===== src/rtl/fft_bfly_sched_if.sv =====
// Block-level bus of fft_bfly_sched: frame input controls, butterfly
// schedule outputs, delay-line tracker outputs and error status.
interface fft_bfly_sched_if #(
   parameter int unsigned DELAY_LENGTH = 16
);
   localparam int unsigned TW = $clog2(DELAY_LENGTH);

   logic          flush;
   logic          din_valid;
   logic          din_sop;
   logic          bf_sel;
   logic [TW-1:0] tw_idx;
   logic          dly_valid;
   logic          dly_sop;
   logic          frame_done;
   logic          err_gap;
   logic          err_sop;
   logic [7:0]    err_cnt;

   modport master (
      output flush, din_valid, din_sop,
      input  bf_sel, tw_idx, dly_valid, dly_sop, frame_done,
             err_gap, err_sop, err_cnt
   );

   modport slave (
      input  flush, din_valid, din_sop,
      output bf_sel, tw_idx, dly_valid, dly_sop, frame_done,
             err_gap, err_sop, err_cnt
   );
endinterface


===== src/rtl/fft_bfly_sched.sv =====
// Radix-2 SDF butterfly scheduler: sequences fill/butterfly phases of a
// delay line, issues twiddle indices, tracks blocks through the delay line
// and flags framing errors.
// Optional feature: define FFT_SCHED_ERRCNT_EN for a saturating error counter.
module fft_bfly_sched #(
   parameter int unsigned DELAY_LENGTH     = 16,
   parameter int unsigned BLOCKS_PER_FRAME = 32
) (
   input logic              clk,
   input logic              rstn,
   fft_bfly_sched_if.slave  sched
);
   localparam int unsigned DL  = DELAY_LENGTH;
   localparam int unsigned BPF = BLOCKS_PER_FRAME;
   localparam int unsigned CW  = $clog2(BPF);
   localparam int unsigned TW  = $clog2(DL);

   if ((DL < 2) || ((BPF % (2 * DL)) != 0)) begin : g_cfg_err
      $error("fft_bfly_sched: BLOCKS_PER_FRAME must be a multiple of 2*DELAY_LENGTH, DELAY_LENGTH >= 2");
   end

   typedef enum logic [1:0] {IDLE, FILL, BFLY} state_t;

   state_t        state_q, state_d;
   logic [CW-1:0] cnt_q, cnt_d;
   logic [CW:0]   nxt;
   logic [TW-1:0] tw;
   logic          acc, blk0, abort, gap_ev, sop_ev;
   logic          done_q, done_d;
   logic          err_gap_q, err_gap_d;
   logic          err_sop_q, err_sop_d;
   logic [DL-1:0] val_q, val_d;
   logic [DL-1:0] b0_q, b0_d;

   // Next-state, block acceptance and error event decode
   always_comb begin
      state_d = state_q;
      cnt_d   = cnt_q;
      nxt     = '0;
      tw      = '0;
      acc     = 1'b0;
      blk0    = 1'b0;
      abort   = 1'b0;
      gap_ev  = 1'b0;
      sop_ev  = 1'b0;
      done_d  = 1'b0;
      if (sched.flush) begin
         state_d = IDLE;
         cnt_d   = '0;
      end else if (sched.din_valid && sched.din_sop) begin
         acc  = 1'b1;
         blk0 = 1'b1;
         nxt  = (CW+1)'(1);
         if (state_q != IDLE) begin
            sop_ev = 1'b1;
            abort  = 1'b1;
         end
      end else if (state_q != IDLE) begin
         if (sched.din_valid) begin
            acc = 1'b1;
            nxt = {1'b0, cnt_q} + (CW+1)'(1);
            tw  = TW'(32'(cnt_q) % DL);
         end else begin
            gap_ev  = 1'b1;
            abort   = 1'b1;
            state_d = IDLE;
            cnt_d   = '0;
         end
      end
      if (acc) begin
         if (nxt == (CW+1)'(BPF)) begin
            state_d = IDLE;
            cnt_d   = '0;
            done_d  = 1'b1;
         end else begin
            cnt_d   = nxt[CW-1:0];
            state_d = ((32'(nxt) % (2 * DL)) >= DL) ? BFLY : FILL;
         end
      end
   end

   // Delay-line tracker shift; on abort the current frame occupies exactly
   // the newest cnt_q slots because a live frame accepts a block every cycle
   always_comb begin
      val_d = '0;
      b0_d  = '0;
      if (!sched.flush) begin
         val_d[0] = acc;
         b0_d[0]  = blk0;
         for (int unsigned i = 1; i < DL; i++) begin
            if (!(abort && ((i - 1) < 32'(cnt_q)))) begin
               val_d[i] = val_q[i-1];
               b0_d[i]  = b0_q[i-1];
            end
         end
      end
   end

   // Sticky error flags; only reset clears them
   always_comb begin
      err_gap_d = err_gap_q | gap_ev;
      err_sop_d = err_sop_q | sop_ev;
   end

   // State, counter, tracker and status registers
   always_ff @(posedge clk or negedge rstn) begin
      if (!rstn) begin
         state_q   <= IDLE;
         cnt_q     <= '0;
         done_q    <= 1'b0;
         err_gap_q <= 1'b0;
         err_sop_q <= 1'b0;
         val_q     <= '0;
         b0_q      <= '0;
      end else begin
         state_q   <= state_d;
         cnt_q     <= cnt_d;
         done_q    <= done_d;
         err_gap_q <= err_gap_d;
         err_sop_q <= err_sop_d;
         val_q     <= val_d;
         b0_q      <= b0_d;
      end
   end

   assign sched.bf_sel     = (state_q == BFLY);
   assign sched.tw_idx     = tw;
   assign sched.dly_valid  = val_q[DL-1];
   assign sched.dly_sop    = b0_q[DL-1];
   assign sched.frame_done = done_q;
   assign sched.err_gap    = err_gap_q;
   assign sched.err_sop    = err_sop_q;

`ifdef FFT_SCHED_ERRCNT_EN
   logic [7:0] err_cnt_q, err_cnt_d;

   // Count every cycle carrying an error event, saturating at 255
   always_comb begin
      err_cnt_d = err_cnt_q;
      if ((gap_ev || sop_ev) && (err_cnt_q != 8'hFF)) begin
         err_cnt_d = err_cnt_q + 8'd1;
      end
   end

   // Error counter register
   always_ff @(posedge clk or negedge rstn) begin
      if (!rstn) begin
         err_cnt_q <= '0;
      end else begin
         err_cnt_q <= err_cnt_d;
      end
   end

   assign sched.err_cnt = err_cnt_q;
`else
   assign sched.err_cnt = '0;
`endif
endmodule


===== src/flat_wrapper.sv =====
// flat-port wrapper written by rule: the top's interface ports become plain ports
module fft_bfly_sched_flat 
#(
   parameter int unsigned DELAY_LENGTH     = 16,
   parameter int unsigned BLOCKS_PER_FRAME = 32
)
  (clk, rstn, sched_flush, sched_din_valid, sched_din_sop, sched_bf_sel, sched_tw_idx, sched_dly_valid, sched_dly_sop, sched_frame_done, sched_err_gap, sched_err_sop, sched_err_cnt);
  fft_bfly_sched_if #(.DELAY_LENGTH(DELAY_LENGTH)) sched_i ();
  input logic clk;
  input logic rstn;
  input wire logic [$bits(sched_i.flush)-1:0] sched_flush;
  input wire logic [$bits(sched_i.din_valid)-1:0] sched_din_valid;
  input wire logic [$bits(sched_i.din_sop)-1:0] sched_din_sop;
  output wire logic [$bits(sched_i.bf_sel)-1:0] sched_bf_sel;
  output wire logic [$bits(sched_i.tw_idx)-1:0] sched_tw_idx;
  output wire logic [$bits(sched_i.dly_valid)-1:0] sched_dly_valid;
  output wire logic [$bits(sched_i.dly_sop)-1:0] sched_dly_sop;
  output wire logic [$bits(sched_i.frame_done)-1:0] sched_frame_done;
  output wire logic [$bits(sched_i.err_gap)-1:0] sched_err_gap;
  output wire logic [$bits(sched_i.err_sop)-1:0] sched_err_sop;
  output wire logic [$bits(sched_i.err_cnt)-1:0] sched_err_cnt;
  assign sched_i.flush = sched_flush;
  assign sched_i.din_valid = sched_din_valid;
  assign sched_i.din_sop = sched_din_sop;
  assign sched_bf_sel = sched_i.bf_sel;
  assign sched_tw_idx = sched_i.tw_idx;
  assign sched_dly_valid = sched_i.dly_valid;
  assign sched_dly_sop = sched_i.dly_sop;
  assign sched_frame_done = sched_i.frame_done;
  assign sched_err_gap = sched_i.err_gap;
  assign sched_err_sop = sched_i.err_sop;
  assign sched_err_cnt = sched_i.err_cnt;
  fft_bfly_sched #(.DELAY_LENGTH(DELAY_LENGTH), .BLOCKS_PER_FRAME(BLOCKS_PER_FRAME)) u_core (.clk(clk), .rstn(rstn), .sched(sched_i));
endmodule

===== config.mk =====
export PLATFORM = asap7
export DESIGN_NAME = fft_bfly_sched_flat
export DESIGN_NICKNAME = d
export VERILOG_FILES = /design/src/rtl/fft_bfly_sched_if.sv /design/src/rtl/fft_bfly_sched.sv /design/src/flat_wrapper.sv
export SDC_FILE = /design/constraint.sdc
export NUM_CORES = 1
export LEC_CHECK = 0
export ABC_CLOCK_PERIOD_IN_PS = 370
export BUFFER_PORTS_ARGS = -buffer_cell BUFx2_ASAP7_75t_R
export CAP_MARGIN = 40
export CORE_AREA = 1 1 9.5 11.7
export CORNER = WC
export CTS_CLUSTER_SIZE = 8
export DETAILED_ROUTE_END_ITERATION = 16
export DIE_AREA = 0 0 10.5 12.7
export GPL_TIMING_DRIVEN = 0
export PLACE_DENSITY = 0.65
export SLEW_MARGIN = 20
export SYNTH_ARGS = -nofsm -noshare
export SYNTH_HDL_FRONTEND = slang
export SYNTH_SLANG_ARGS = --single-unit
export TNS_END_PERCENT = 20

===== constraint.sdc =====
# times in ps, capacitances in fF
create_clock -name clk -period 370 [get_ports clk]
set_clock_uncertainty 20 [all_clocks]
set_input_delay 37 -clock clk [delete_from_list [all_inputs] [get_ports clk]]
set_output_delay 37 -clock clk [all_outputs]
set_load 1 [all_outputs]

## Yosys cells after proc, flatten, opt, wreduce, memory -nomap -nowiden

Cells that the tools add are included.

- Input bits: 5
- Register bits: 42

- $lt $le $gt $ge: 16
- Bitwise logic cells: 2
- Mux-type cells: 69
- Add/subtract/negate cells: 1
- Reductions and logical operators: 19
- Equal/unequal tests: 4

Operators by type and width:

| operator | number |
|---|---|
| $mux W1 | 46 |
| $lt A4 B5 Y1 const A | 7 |
| $mux W16 | 2 |
| $mux W5 | 6 |
| $mux W6 | 4 |
| $lt A3 B5 Y1 const A | 4 |
| $logic_and A1 B1 Y1 | 16 |
| $mux W4 | 4 |
| $mux W2 | 7 |
| $lt A1 B5 Y1 const A | 2 |
| $lt A2 B5 Y1 const A | 2 |
| $add A5 B1 Y6 const B | 1 |
| $eq A6 B6 Y1 const B | 1 |
| $ne A3 B2 Y1 const B | 2 |
| $ge A5 B5 Y1 const B | 1 |
| $reduce_and A3 Y1 | 1 |
| $reduce_bool A3 Y1 | 1 |
| $eq A2 B2 Y1 const B | 1 |
| $or A1 B1 Y1 | 2 |
| $reduce_bool A2 Y1 | 1 |

## Logic depth before layout (Yosys ltp)

Gate-level depths: netlist (run 1).

- Depth in word-level cells: 9
- Depth in mapped cells: 6
- Gate-level depth less buffers: 4

## Worst setup path after synthesis (run 1)

No wires, ideal clock.

- Kind: register to register
- Start point: register u_core.cnt_q[4]
- End point: register u_core.cnt_q[1]
- Cell stages (with the launch flop): 6
- Period minus slack after synthesis: 381.3 ps
- Slack: -11.3 ps
- Data required time: 314.6 ps
- Arrival: 325.9 ps
- Library setup time: 35.4 ps
- Cells stage by stage: DFFASRHQNx1 > NAND2x2 > AND4x2 > BUFx6f > AND3x1 > AO221x2

- Word-level cells in the longest chain between the ends: 8

Ends and longest elaborated chain:

| element | RTL line | RTL |
|---|---|---|
| start, declared | fft_bfly_sched.sv:25 | `logic [CW-1:0] cnt_q, cnt_d;` |
| start signal, assigned | fft_bfly_sched.sv:117 | `cnt_q <= cnt_d;` |
| $add A5 B1 Y6 | fft_bfly_sched.sv:61 | `nxt = {1'b0, cnt_q} + (CW+1)'(1);` |
| $mux W6 | fft_bfly_sched.sv:59 | `if (sched.din_valid) begin` |
| $mux W6 | fft_bfly_sched.sv:58 | `end else if (state_q != IDLE) begin` |
| $mux W6 | fft_bfly_sched.sv:50 | `end else if (sched.din_valid && sched.din_sop) begin` |
| $mux W6 | fft_bfly_sched.sv:47 | `if (sched.flush) begin` |
| $eq A6 B6 Y1 | fft_bfly_sched.sv:71 | `if (nxt == (CW+1)'(BPF)) begin` |
| $mux W5 | fft_bfly_sched.sv:71 |  |
| $mux W5 | fft_bfly_sched.sv:70 | `if (acc) begin` |

No other way between the ends.
A chain may end at the register's enable or synchronous reset.

## Final worst setup path (run 1)

- Start point: register u_core.state_q[0]
- End point: output sched_tw_idx[3]

- Word-level cells in the longest chain between the ends: 4

Ends and longest elaborated chain:

| element | RTL line | RTL |
|---|---|---|
| start, declared | fft_bfly_sched.sv:24 | `state_t state_q, state_d;` |
| start signal, assigned | fft_bfly_sched.sv:116 | `state_q <= state_d;` |
| $reduce_bool A2 Y1 | fft_bfly_sched.sv:58 |  |
| $mux W4 | fft_bfly_sched.sv:58 |  |
| $mux W4 | fft_bfly_sched.sv:50 |  |
| $mux W4 | fft_bfly_sched.sv:47 |  |
| end, declared | flat_wrapper.sv:15 | `output wire logic [$bits(sched_i.tw_idx)-1:0] sched_tw_idx;` |

No other way between the ends.

==> results of run 1 <==
-- per-stage QoR --
stage                     setup TNS [ps]  hold WS [ps]
after floorplan                    -8.19         -11.2
after global placement              -176          56.3
after detailed placement            -159          56.6
after CTS                           -611         0.235
after global routing               -1102          1.22
final                               -596          1.21
-- kinds of logic after synthesis --
kind of cell / share of synthesized area
other: 0.00307
buffers and inverters: 0.107
AO/OA/AOI/OAI: 0.131
flip-flops: 0.545
AND/OR/NAND/NOR: 0.213
-- flip-flops by register name, summed over array words and instances (netlist names) --
name / flops
u_core.b0_q: 16
u_core.val_q: 16
u_core.cnt_q: 5
u_core.sched.err_gap: 1
u_core.sched.err_sop: 1
u_core.sched.frame_done: 1
u_core.state_q: 1
-- final cells by class --
cell class                 count  area share
inverter                      22      0.0283
tie                           49      0.0570
multi-input combinational     97       0.274
timing repair buffer          38       0.102
tap                           78      0.0604
sequential                    41       0.413
buffer                        21      0.0500
clock buffer                   7      0.0163
-- worst max-delay path, delay by kind of cell (launching register included) --
family / cells / cell delay [ps]
buf+inv: 2 / 53
flops: 1 / 115
simple gates: 3 / 116
-- cells in the mapped netlist (all sizes together) --
| cell type | instances | area, um^2 |
|---|---|---|
| TIELO | 1 | 0.0437 |
| NOR2 | 26 | 2.27 |
| TIEHI | 1 | 0.0437 |
| OR3 | 2 | 0.175 |
| NAND3 | 2 | 0.321 |
| AO31 | 1 | 0.233 |
| OR2 | 3 | 0.262 |
| AO32 | 1 | 0.117 |
| AOI211 | 1 | 0.175 |
| INV | 22 | 1.01 |
| AND3 | 5 | 0.437 |
| DFFASRHQN | 41 | 15.5 |
| AO21 | 14 | 1.24 |
| OAI21 | 2 | 0.233 |
| AND4 | 4 | 0.437 |
| OA211 | 8 | 0.933 |
| NOR3 | 2 | 0.321 |
| BUF | 22 | 2.06 |
| OA21 | 2 | 0.204 |
| AO221 | 4 | 0.612 |
| AND2 | 12 | 1.05 |
| NAND2 | 5 | 0.496 |
| OR4 | 3 | 0.306 |
-- power by group --
group,total [uW],internal [uW],leakage (uW),switching [uW]
logic,22.2,9.12,0.351,12.8
clock network,49.4,20.0,0.00896,29.4
registers,61.5,60.7,0.0766,0.679
total,133,89.8,0.436,42.9
-- routing by layer --
layer	up-vias	track usage	routed length [um]
M1	715	-	-
M2	1081	0.101	180
M3	77	0.101	263
M4	17	0.0188	34
M5	0	0.0124	10
M6	0	0	0
M7	-	0	0
-- how the worst max path moves through the flow --
stage / from / end / slack [ps]
2_1_floorplan: u_core.cnt_q[4] / u_core.cnt_q[1] / -8
3_3_place_gp: u_core.cnt_q[4] / u_core.cnt_q[1] / -28
3_5_place_dp: u_core.cnt_q[4] / u_core.cnt_q[1] / -27
4_1_cts: u_core.cnt_q[4] / sched_tw_idx[3] / -53
5_1_grt: u_core.cnt_q[4] / sched_tw_idx[2] / -66
6_report: u_core.state_q[0] / sched_tw_idx[3] / -50
-- timing repair --
| action | 4_1_cts | 5_1_grt |
|---|---|---|
| endpoints found under the setup margin | 33 | 38 |
| hold endpoints to repair | 55 | 1 |
| hold buffers | 10 | 1 |
| setup buffers | 11 | 2 |
| pin swaps | 6 | 5 |
| cloned | 1 | 0 |
==> results.txt, run 1 <==
----------------------------------------------------
[Layout]
  Final #Nets ... 280
  Layout-stage area growth over the synthesis result ... 32.0%
  Share of post-route cells with drive strength above 1 ... 0.375
  Layout Cells excl Fill ... 353
  Total inserted antenna cells ... 0
  Final design utilization ... 0.424
  Highest-count cells in the layout ignoring fill and taps ... 43 x BUFx2_ASAP7_75t_R, 41 x DFFASRHQNx1_ASAP7_75t_R, 41 x TIEHIx1_ASAP7_75t_R
  Layout Cell Area excl Fill ... 37.6 um^2
  Area of combinational cells with multiple inputs ... 10.3 um^2
  Number of fill cells ... between 400 and 500
  Commonest non-fill, non-tap cell in the layout ... BUFx2_ASAP7_75t_R
  Combined flip-flop and latch cell area ... around 16 um^2

[Route]
  Post-detailed-route count of antenna-violating nets ... 0
  Average wire length per cell after detail routing ... 1.38 um
  DR DRC count ... 0
  Vias per inst ... 5.35
  Vias after detailed routing ... about 1,900
  Total wirelength of the detailed-routed design ... 488 um
  Drt first pass iters ... 2
  Number of design-rule violations left by the first detailed-router iteration ... 83

[Setup path]
  Critical path launch point type ... flip-flop
  Worst endpoint data arrival time ... 363 ps
  Classification of the worst setup path ... reg -> out
  Worst R2R Setup Slack ... -27 ps
  Cell chain of the critical path ... NAND2x2, AND4x2, BUFx6f, AND2x4, BUFx6f
  Setup crit end kind ... output pin
  Maximum single-stage delay on the critical path ... 115 ps
  Slowest cell on the critical path ... DFFASRHQNx1_ASAP7_75t_R
  End of the worst register-to-register path ... u_core.sched.frame_done
  Data required time at the worst endpoint ... 313 ps
  Critical Path Most Common Cell ... BUFx6f_ASAP7_75t_R
  Depth of the worst register-to-register path ... 6
  Origin of the critical flop-to-flop path ... u_core.cnt_q[4]
  Maximum fanout encountered on the critical timing path ... 5

[Global route]
  Largest net degree at the start of global routing ... 42
  Overall Global Routing Usage ... 0.0477
  Wire length of the first global-routing pass ... 821 um
  Vias in the first global route ... 1,784
  Remaining global-route overflow ... 0

[Timing]
  Final setup violation count ... 34
  Tmin final ... 420 ps
  Endpoints failing hold ... 0
  Transition time at the pin with the least slew margin ... around 100 ps
  Final-report max-slew violation count ... 0
  Normalized max-slew margin ... 0.687
  Period utilisation layout ... 1.14
  Minimum setup slack in the final design ... -50.4 ps
  Unrepaired setup endpoints after global routing ... true
  Max Clock Freq ... 2380 MHz

[Synthesis]
  Register bit total from synthesis ... 41
  Synthesized area per cell ... 0.155 um^2
  Synth Instances ... roughly 180
  Post-synthesis instance area ... 28.5 um^2
  Number of synthesis warnings ... 1
  Count of cell types in the netlist ... 33
  Sequential element share of the synthesized area ... 0.545

[Power]
  Total Power Consumption ... ~130 uW
  Power Dens Cells ... 3540 nW/um^2
  IR drop worst, VDD ... roughly 1300 uV
  Leakage ... 0.436 uW

[Die]
  Overall die height ... 12.7 um
  Placeable core region ... 88.7 um^2
  Starting Density ... 0.321
  Number of placement rows ... 39
  Full die area ... roughly 130 um^2
  Die outline width ... 10.5 um
  I/O pins ... 23

[Place]
  Estimated wirelength of the detail-placed design ... ~340 um
  Placement-stage worst setup slack ... -27.3 ps
  Number of buffer cells added on primary ports ... 13
  Cell count after placement ... 322
  Final Wtd Congestion ... ~0.54
  Dpl cell area ... between 30 and 40 um^2

[Flow run]
  # Max-Cap Violations ... 0

[Clock tree]
  Max clock buf depth ... 2
  Clock buffer count from CTS ... 5
  Clock transition at the registers of the reported paths ... between 50 and 60 ps
  Skew-Pair Late Insertion Delay ... 77 ps
  Root Buffer ... BUFx2_ASAP7_75t_R
  TritonCTS clock tree ... done
  Number of H-tree branching levels ... 2
  Number of clock sinks seen by CTS ... 41

[Status]
  Run status ... finished with violations
  Violated checks ... negative setup slack

[Worst hold path]
  Hold Crit Class ... in -> async

----------------------------------------------------
(Power assumes the default switching activity.)
==> inputs of run 2 (changes only) <==
SETUP_SLACK_MARGIN = 20.0   (was default)
==> run 2 against run 1 <==
  * The run still ends with negative setup slack unresolved
  * Die area unchanged
  * Sequential share of layout area increased by 0.42 points
  * Largest power group unchanged
  * Fmax decreased by 0.84%
  * Worst hold slack improved by 5.9 ps
  * Largest cell class unchanged
  * Design area decreased by 1.0%
  * Sequential power about the same
==> results.txt, run 2 (same netlist as run 1, synthesis figures left out) <==
----------------------------------------------------
[Layout]
  Highest-count cells in the layout ignoring fill and taps ... 45 x BUFx2_ASAP7_75t_R, 41 x DFFASRHQNx1_ASAP7_75t_R, 41 x TIEHIx1_ASAP7_75t_R
  Commonest non-fill, non-tap cell in the layout ... BUFx2_ASAP7_75t_R
  Final design utilization ... 0.420 (-0.00427)
  Largest registers ... u_core.b0_q (16), u_core.val_q (16), u_core.cnt_q (5)
  Total inserted antenna cells ... 0 (unchanged)
  Final #Nets ... 278 (-0.71%)
  Layout-stage area growth over the synthesis result ... 30.6%
  Share of post-route cells with drive strength above 1 ... 0.369 (-0.00593)

[Place]
  Number of buffer cells added on primary ports ... 13 (unchanged)
  Estimated wirelength of the detail-placed design ... 340 um (+0.53%)
  Final Wtd Congestion ... 0.554 (+2.6%)

[Route]
  Highest routed layer ... M5
  Number of design-rule violations left by the first detailed-router iteration ... 56 (-33%)
  Vias after detailed routing ... 1,835 (-2.9%)
  Average wire length per cell after detail routing ... 1.38 um (about the same)
  Vias per inst ... 5.21 (-2.6%)
  Drt first pass iters ... 2 (unchanged)
  DR DRC count ... 0 (unchanged)
  Routed length on M2 ... 177 um (-1.7%)
  Length of routed M3 wiring ... 256 um (-2.7%)
  Total wirelength of the detailed-routed design ... 487 um (-0.20%)
  Post-detailed-route count of antenna-violating nets ... 0 (unchanged)
  Routed length on M4 ... 44 um (+29%)

[Setup path]
  Classification of the worst setup path ... reg -> out
  Critical Path Most Common Cell ... BUFx6f_ASAP7_75t_R
  Worst path bufs/invs ... 2 (unchanged)
  Cell chain of the critical path ... NAND2x2, AND4x2, BUFx6f, AND2x4, BUFx6f
  Kind of cell with the highest combined delay on the critical path ... simple AND/OR/NAND/NOR gates
  Setup crit end kind ... output pin
  Slowest cell on the critical path ... DFFASRHQNx1_ASAP7_75t_R
  Worst endpoint data arrival time ... 367 ps (+4 ps)
  Maximum single-stage delay on the critical path ... 116 ps (about the same)
  Data required time at the worst endpoint ... 313 ps (about the same)
  Critical path launch point type ... flip-flop
  Maximum fanout encountered on the critical timing path ... 7 (+2)

[Die]
  I/O pins ... 23 (unchanged)
  Die outline width ... 10.5 um (unchanged)
  Starting Density ... 0.321 (unchanged)
  Placeable core region ... 88.7 um^2 (unchanged)
  Overall die height ... 12.7 um (unchanged)
  Full die area ... 133 um^2 (unchanged)
  Number of placement rows ... 39 (unchanged)

[Flow run]
  # Max-Cap Violations ... 0 (unchanged)

[Timing]
  Final setup violation count ... 26 (-24%)
  Transition time at the pin with the least slew margin ... 101 ps (+1.13 ps)
  Worst-case hold slack ... 7.14 ps (+5.93 ps)
  Minimum setup slack in the final design ... -53.9 ps (-3.54 ps)
  Normalized max-slew margin ... 0.683 (-0.00353)
  Unrepaired setup endpoints after global routing ... true
  Endpoints failing hold ... 0 (unchanged)
  Tmin final ... 424 ps (+3.54 ps)
  Max Clock Freq ... 2360 MHz (-0.84%)
  Final-report max-slew violation count ... 0 (unchanged)
  Period utilisation layout ... 1.15 (+0.00957)

[Power]
  Total Power Consumption ... 136 uW (+1.9%)
  IR drop worst, VDD ... 1250 uV (-7.7%)
  Power Dens Cells ... 3640 nW/um^2 (+3.0%)
  Leakage ... 0.416 uW (-4.5%)

[Global route]
  Overall Global Routing Usage ... 0.0467 (-0.000964)
  Remaining global-route overflow ... 0 (unchanged)
  Vias in the first global route ... 1,737 (-2.6%)
  Largest net degree at the start of global routing ... 42 (unchanged)
  Wire length of the first global-routing pass ... 800 um (-2.6%)

[Clock tree]
  Clock buffer count from CTS ... 5 (unchanged)
  Number of clock sinks seen by CTS ... 41 (unchanged)
  TritonCTS clock tree ... done
  Max clock buf depth ... 2 (unchanged)
  Number of H-tree branching levels ... 2 (unchanged)
  Root Buffer ... BUFx2_ASAP7_75t_R
  Clock transition at the registers of the reported paths ... 56 ps (+4 ps)
  Skew-Pair Late Insertion Delay ... 79 ps (+2 ps)

[Worst hold path]
  Hold Crit Class ... in -> reg

[Status]
  Run status ... finished with violations
  Violated checks ... negative setup slack

----------------------------------------------------
[run 2: area by class of cell]
type                       count  area [um^2]
buffer                        20         1.81
clock buffer                   7        0.612
fill                         460         51.5
clock inverter                 1       0.0729
multi-input combinational     97         10.3
timing repair buffer          37         3.46
tie                           49         2.14
inverter                      22         1.05
tap                           78         2.27
sequential                    41         15.5
[run 2: stage by stage]
step / instance area, um^2 / setup WS (ps) / TNS, ps / instances
CTS: 37.0 / -57.0 / -701 / 350
floorplan: 30.6 / -8.19 / -8.19 / 231
detailed placement: 33.8 / -28.3 / -190 / 322
finish: 37.3 / -53.9 / -359 / 352
global route: 37.3 / -71.7 / -818 / 352
global placement: 33.8 / -27.7 / -179 / 322
[run 2: where the power goes]
| group | leakage, uW | internal, uW | total [uW] | switching [uW] |
|---|---|---|---|---|
| registers | 0.0766 | 60.7 | 61.5 | 0.696 |
| logic | 0.330 | 8.86 | 22.0 | 12.8 |
| clock network | 0.0100 | 20.9 | 52.3 | 31.4 |
[run 2: path summary, 6_finish.rpt]
path | startpoint | to | slack (ps) | depth (start not counted)
setup / recovery | u_core.cnt_q[4] | sched_tw_idx[3] | -54 | 5
hold / removal | sched_flush | u_core.sched.frame_done | 7 | 5
setup reg to reg | u_core.cnt_q[4] | u_core.sched.frame_done | -28 | 6
hold reg to reg | u_core.val_q[3] | u_core.val_q[4] | 54 | 1
max in group asynchronous | rstn | u_core.b0_q[4] | 264 | 5
min in group asynchronous | rstn | u_core.b0_q[13] | 21 | 5
[run 2: worst reg2reg max path: cells and delay by family (launching register included)]
kind / cells / stage delay (ps)
buf+inv: 3 / 90
simple gates: 3 / 148
flops: 1 / 116
[run 2: layer usage]
| metal | vias to the layer above | global-route usage |
|---|---|---|
| M1 | 712 | - |
| M2 | 1010 | 0.0997 |
| M3 | 97 | 0.0987 |
| M4 | 16 | 0.0185 |
| M5 | 0 | 0.0105 |
| M6 | 0 | 0 |
| M7 | - | 0 |
[run 2: timing repair]
action,in CTS,in global routing
endpoints found under the hold margin,57,2
endpoints found under the setup margin,39,41
setup buffers,9,3
hold buffers,11,1
pin swaps,6,7
==> inputs of run 3 (changes only) <==
GPL_TIMING_DRIVEN = default   (was 0)
PLACE_DENSITY = 0.51   (was 0.65)
==> run 3 against run 2 <==
  * The run still ends with negative setup slack unresolved
  * Critical path depth down 1
  * Cell count down 1.1%
  * First-iteration DRC count up 1.8%
  * Power down 2.9%
  * Combinational power down 8%
  * Worst hold slack better by 13 ps
  * Core utilization down 1.3 points
  * Register-to-register slack worse by 12 ps
  * Sequential power about the same
  * Setup slack better by 13 ps
  * Global-route usage up 0.28 points
  * Die area unchanged
  * Largest power group unchanged
  * Highest routed layer unchanged
==> results.txt, run 3 (same netlist as run 1, synthesis figures left out) <==
----------------------------------------------------
[Status]
  Run status ... finished with violations
  Violated checks ... negative setup slack

[Layout]
  Layout Cell Area excl Fill ... 36.1 um^2 (-3.2%)
  Layout-stage area growth over the synthesis result ... 26.4%
  Commonest non-fill, non-tap cell in the layout ... BUFx2_ASAP7_75t_R
  Number of fill cells ... 478 (+3.9%)
  Layout Cells excl Fill ... 348 (-1.1%)
  Largest registers ... u_core.b0_q (16), u_core.val_q (16), u_core.cnt_q (5)
  Share of post-route cells with drive strength above 1 ... 0.359 (-0.00935)
  Final #Nets ... 275 (-1.1%)
  Highest-count cells in the layout ignoring fill and taps ... 48 x BUFx2_ASAP7_75t_R, 41 x DFFASRHQNx1_ASAP7_75t_R, 41 x TIEHIx1_ASAP7_75t_R
  Final design utilization ... 0.406 (-0.0135)
  Total inserted antenna cells ... 0 (unchanged)

[Die]
  Die outline width ... 10.5 um (unchanged)
  Number of placement rows ... 39 (unchanged)
  I/O pins ... 23 (unchanged)
  Full die area ... 133 um^2 (unchanged)
  Overall die height ... 12.7 um (unchanged)
  Starting Density ... 0.321 (unchanged)
  Placeable core region ... 88.7 um^2 (unchanged)

[Clock tree]
  TritonCTS clock tree ... done
  Skew-Pair Late Insertion Delay ... 81 ps (+2 ps)
  Number of H-tree branching levels ... 2 (unchanged)
  Clock transition at the registers of the reported paths ... 51 ps (-5 ps)
  Number of clock sinks seen by CTS ... 41 (unchanged)
  Root Buffer ... BUFx2_ASAP7_75t_R
  Max clock buf depth ... 2 (unchanged)
  Clock buffer count from CTS ... 5 (unchanged)

[Global route]
  Vias in the first global route ... 1,730 (-0.40%)
  Largest net degree at the start of global routing ... 23 (-45%)
  Overall Global Routing Usage ... 0.0495 (+0.00280)
  Remaining global-route overflow ... 0 (unchanged)
  Wire length of the first global-routing pass ... 831 um (+3.9%)

[Power]
  Share of total power in combinational logic ... 0.153 (-0.009)
  Leakage ... 0.367 uW (-12%)
  IR drop worst, VDD ... 1270 uV (+2.3%)
  Share of total power in sequential cells ... 0.468 (+0.015)
  Total internal power ... 88.4 uW (-2.3%)
  Switching power of the nets ... 43.0 uW (-4.0%)
  Fraction of power consumed by the clock network ... 0.379 (-0.006)
  Power Dens Cells ... 3650 nW/um^2 (+0.32%)
  Switching part of the total ... 0.327 (-0.00376)

[Flow run]
  # Max-Cap Violations ... 0 (unchanged)

[Timing]
  Tmin final ... 411 ps (-13.2 ps)
  Max Clock Freq ... 2430 MHz (+3.2%)
  Unrepaired setup endpoints after global routing ... true
  Normalized max-slew margin ... 0.603 (-0.0803)
  Final setup violation count ... 37 (+42%)
  Worst-case hold slack ... 20.5 ps (+13.4 ps)
  Period utilisation layout ... 1.11 (-0.0356)
  Final-report max-slew violation count ... 0 (unchanged)
  Minimum setup slack in the final design ... -40.8 ps (+13.2 ps)
  Transition time at the pin with the least slew margin ... 127 ps (+25.7 ps)
  Endpoints failing hold ... 0 (unchanged)

[Route]
  Total wirelength of the detailed-routed design ... 503 um (+3.3%)
  Vias after detailed routing ... 1,828 (-0.38%)
  Routed length on M2 ... 198 um (+12%)
  Number of design-rule violations left by the first detailed-router iteration ... 57 (+1.8%)
  Average wire length per cell after detail routing ... 1.45 um (+4.5%)
  Drt first pass iters ... 3 (+1)
  Vias per inst ... 5.25 (+0.76%)
  Routed length on M4 ... 28 um (-36%)
  Length of routed M3 wiring ... 261 um (+2.0%)
  DR DRC count ... 0 (unchanged)
  Post-detailed-route count of antenna-violating nets ... 0 (unchanged)

[Place]
  Final Wtd Congestion ... 0.526 (-5.0%)
  Cell count after placement ... 317 (-1.6%)
  Estimated wirelength of the detail-placed design ... 373 um (+9.8%)
  Placement-stage worst setup slack ... -13.2 ps (+15.1 ps)
  Dpl cell area ... 33.1 um^2 (-2.2%)
  Number of buffer cells added on primary ports ... 14 (+1)

[Setup path]
  Classification of the worst setup path ... reg -> out
  Critical path launch point type ... flip-flop
  Data required time at the worst endpoint ... 313 ps (about the same)
  Setup crit end kind ... output pin
  Worst endpoint data arrival time ... 354 ps (-13 ps)
  Worst R2R Setup Slack ... -40 ps (-12 ps)
  Maximum fanout encountered on the critical timing path ... 7 (unchanged)

[Worst hold path]
  Hold Crit Class ... in -> reg

----------------------------------------------------
## run 3: cell types whose count changed in the layout (fill, tap and decap cells not counted), moves of 3 or more
cell	delta
AND2x2_ASAP7_75t_R	+3
AND2x4_ASAP7_75t_R	-3
BUFx2_ASAP7_75t_R	+3
BUFx6f_ASAP7_75t_R	-6
## run 3: timing repair
item,4_1_cts,5_1_grt
hold buffers,9,2
setup buffers,11,2
endpoints found under the setup margin,40,40
gates resized for setup,14,4
pin swaps,19,3
endpoints found under the hold margin,26,10
## run 3: worst max-delay path, stage by stage (launching register included)
cell and delay (ps):
DFFASRHQNx1_ASAP7_75t_R 115, NAND2x2_ASAP7_75t_R 30, AND4x2_ASAP7_75t_R 67, AND2x2_ASAP7_75t_R 38
BUFx3_ASAP7_75t_R 24
## run 3: path summary, 6_finish.rpt
kind                                  from                       to  depth (start not counted)
max                        u_core.cnt_q[4]          sched_tw_idx[3]                          4
min                          sched_din_sop  u_core.sched.frame_done                          5
max reg2reg                u_core.cnt_q[4]          u_core.cnt_q[3]                          6
min reg2reg                 u_core.b0_q[8]           u_core.b0_q[9]                          1
max in group asynchronous             rstn           u_core.b0_q[3]                          5
min in group asynchronous             rstn           u_core.b0_q[9]                          5
## run 3: final cells by class
cell class              instances  area (um^2)  area share
multi-input cells              97         10.0       0.278
well taps                      78         2.27      0.0631
clock buffers                   7        0.612      0.0170
flip-flops and latches         41         15.5       0.431
tie cells                      49         2.14      0.0594
repair buffers                 54         4.43       0.123
inverters                      22         1.04      0.0287
## run 3: per-layer routing
layer | share of wire | GRT usage
M2 | 0.39 | 0.104
M3 | 0.52 | 0.101
M4 | 0.056 | 0.0185
M5 | 0.030 | 0.0195
M6 | 0 | 0
M7 | 0 | 0
## run 3: power by group through the flow
| stage | Combinational, uW | Sequential, uW | Clock [uW] |
|---|---|---|---|
| after floorplan | 14.2 | 63.6 | 0 |
| after global placement | 18.0 | 63.7 | 0 |
| after detailed placement | 18.1 | 63.7 | 0 |
| after CTS | 19.8 | 61.7 | 51.4 |
| after global routing | 21.8 | 61.8 | 55.0 |
| final | 20.2 | 61.7 | 49.9 |
## run 3: through the flow
stage	total power, uW	setup TNS [ps]
floorplan	77.8	-8.19
finish	132	-932
global placement	81.8	-62.4
global route	139	-1507
detailed placement	81.8	-120
CTS	133	-593
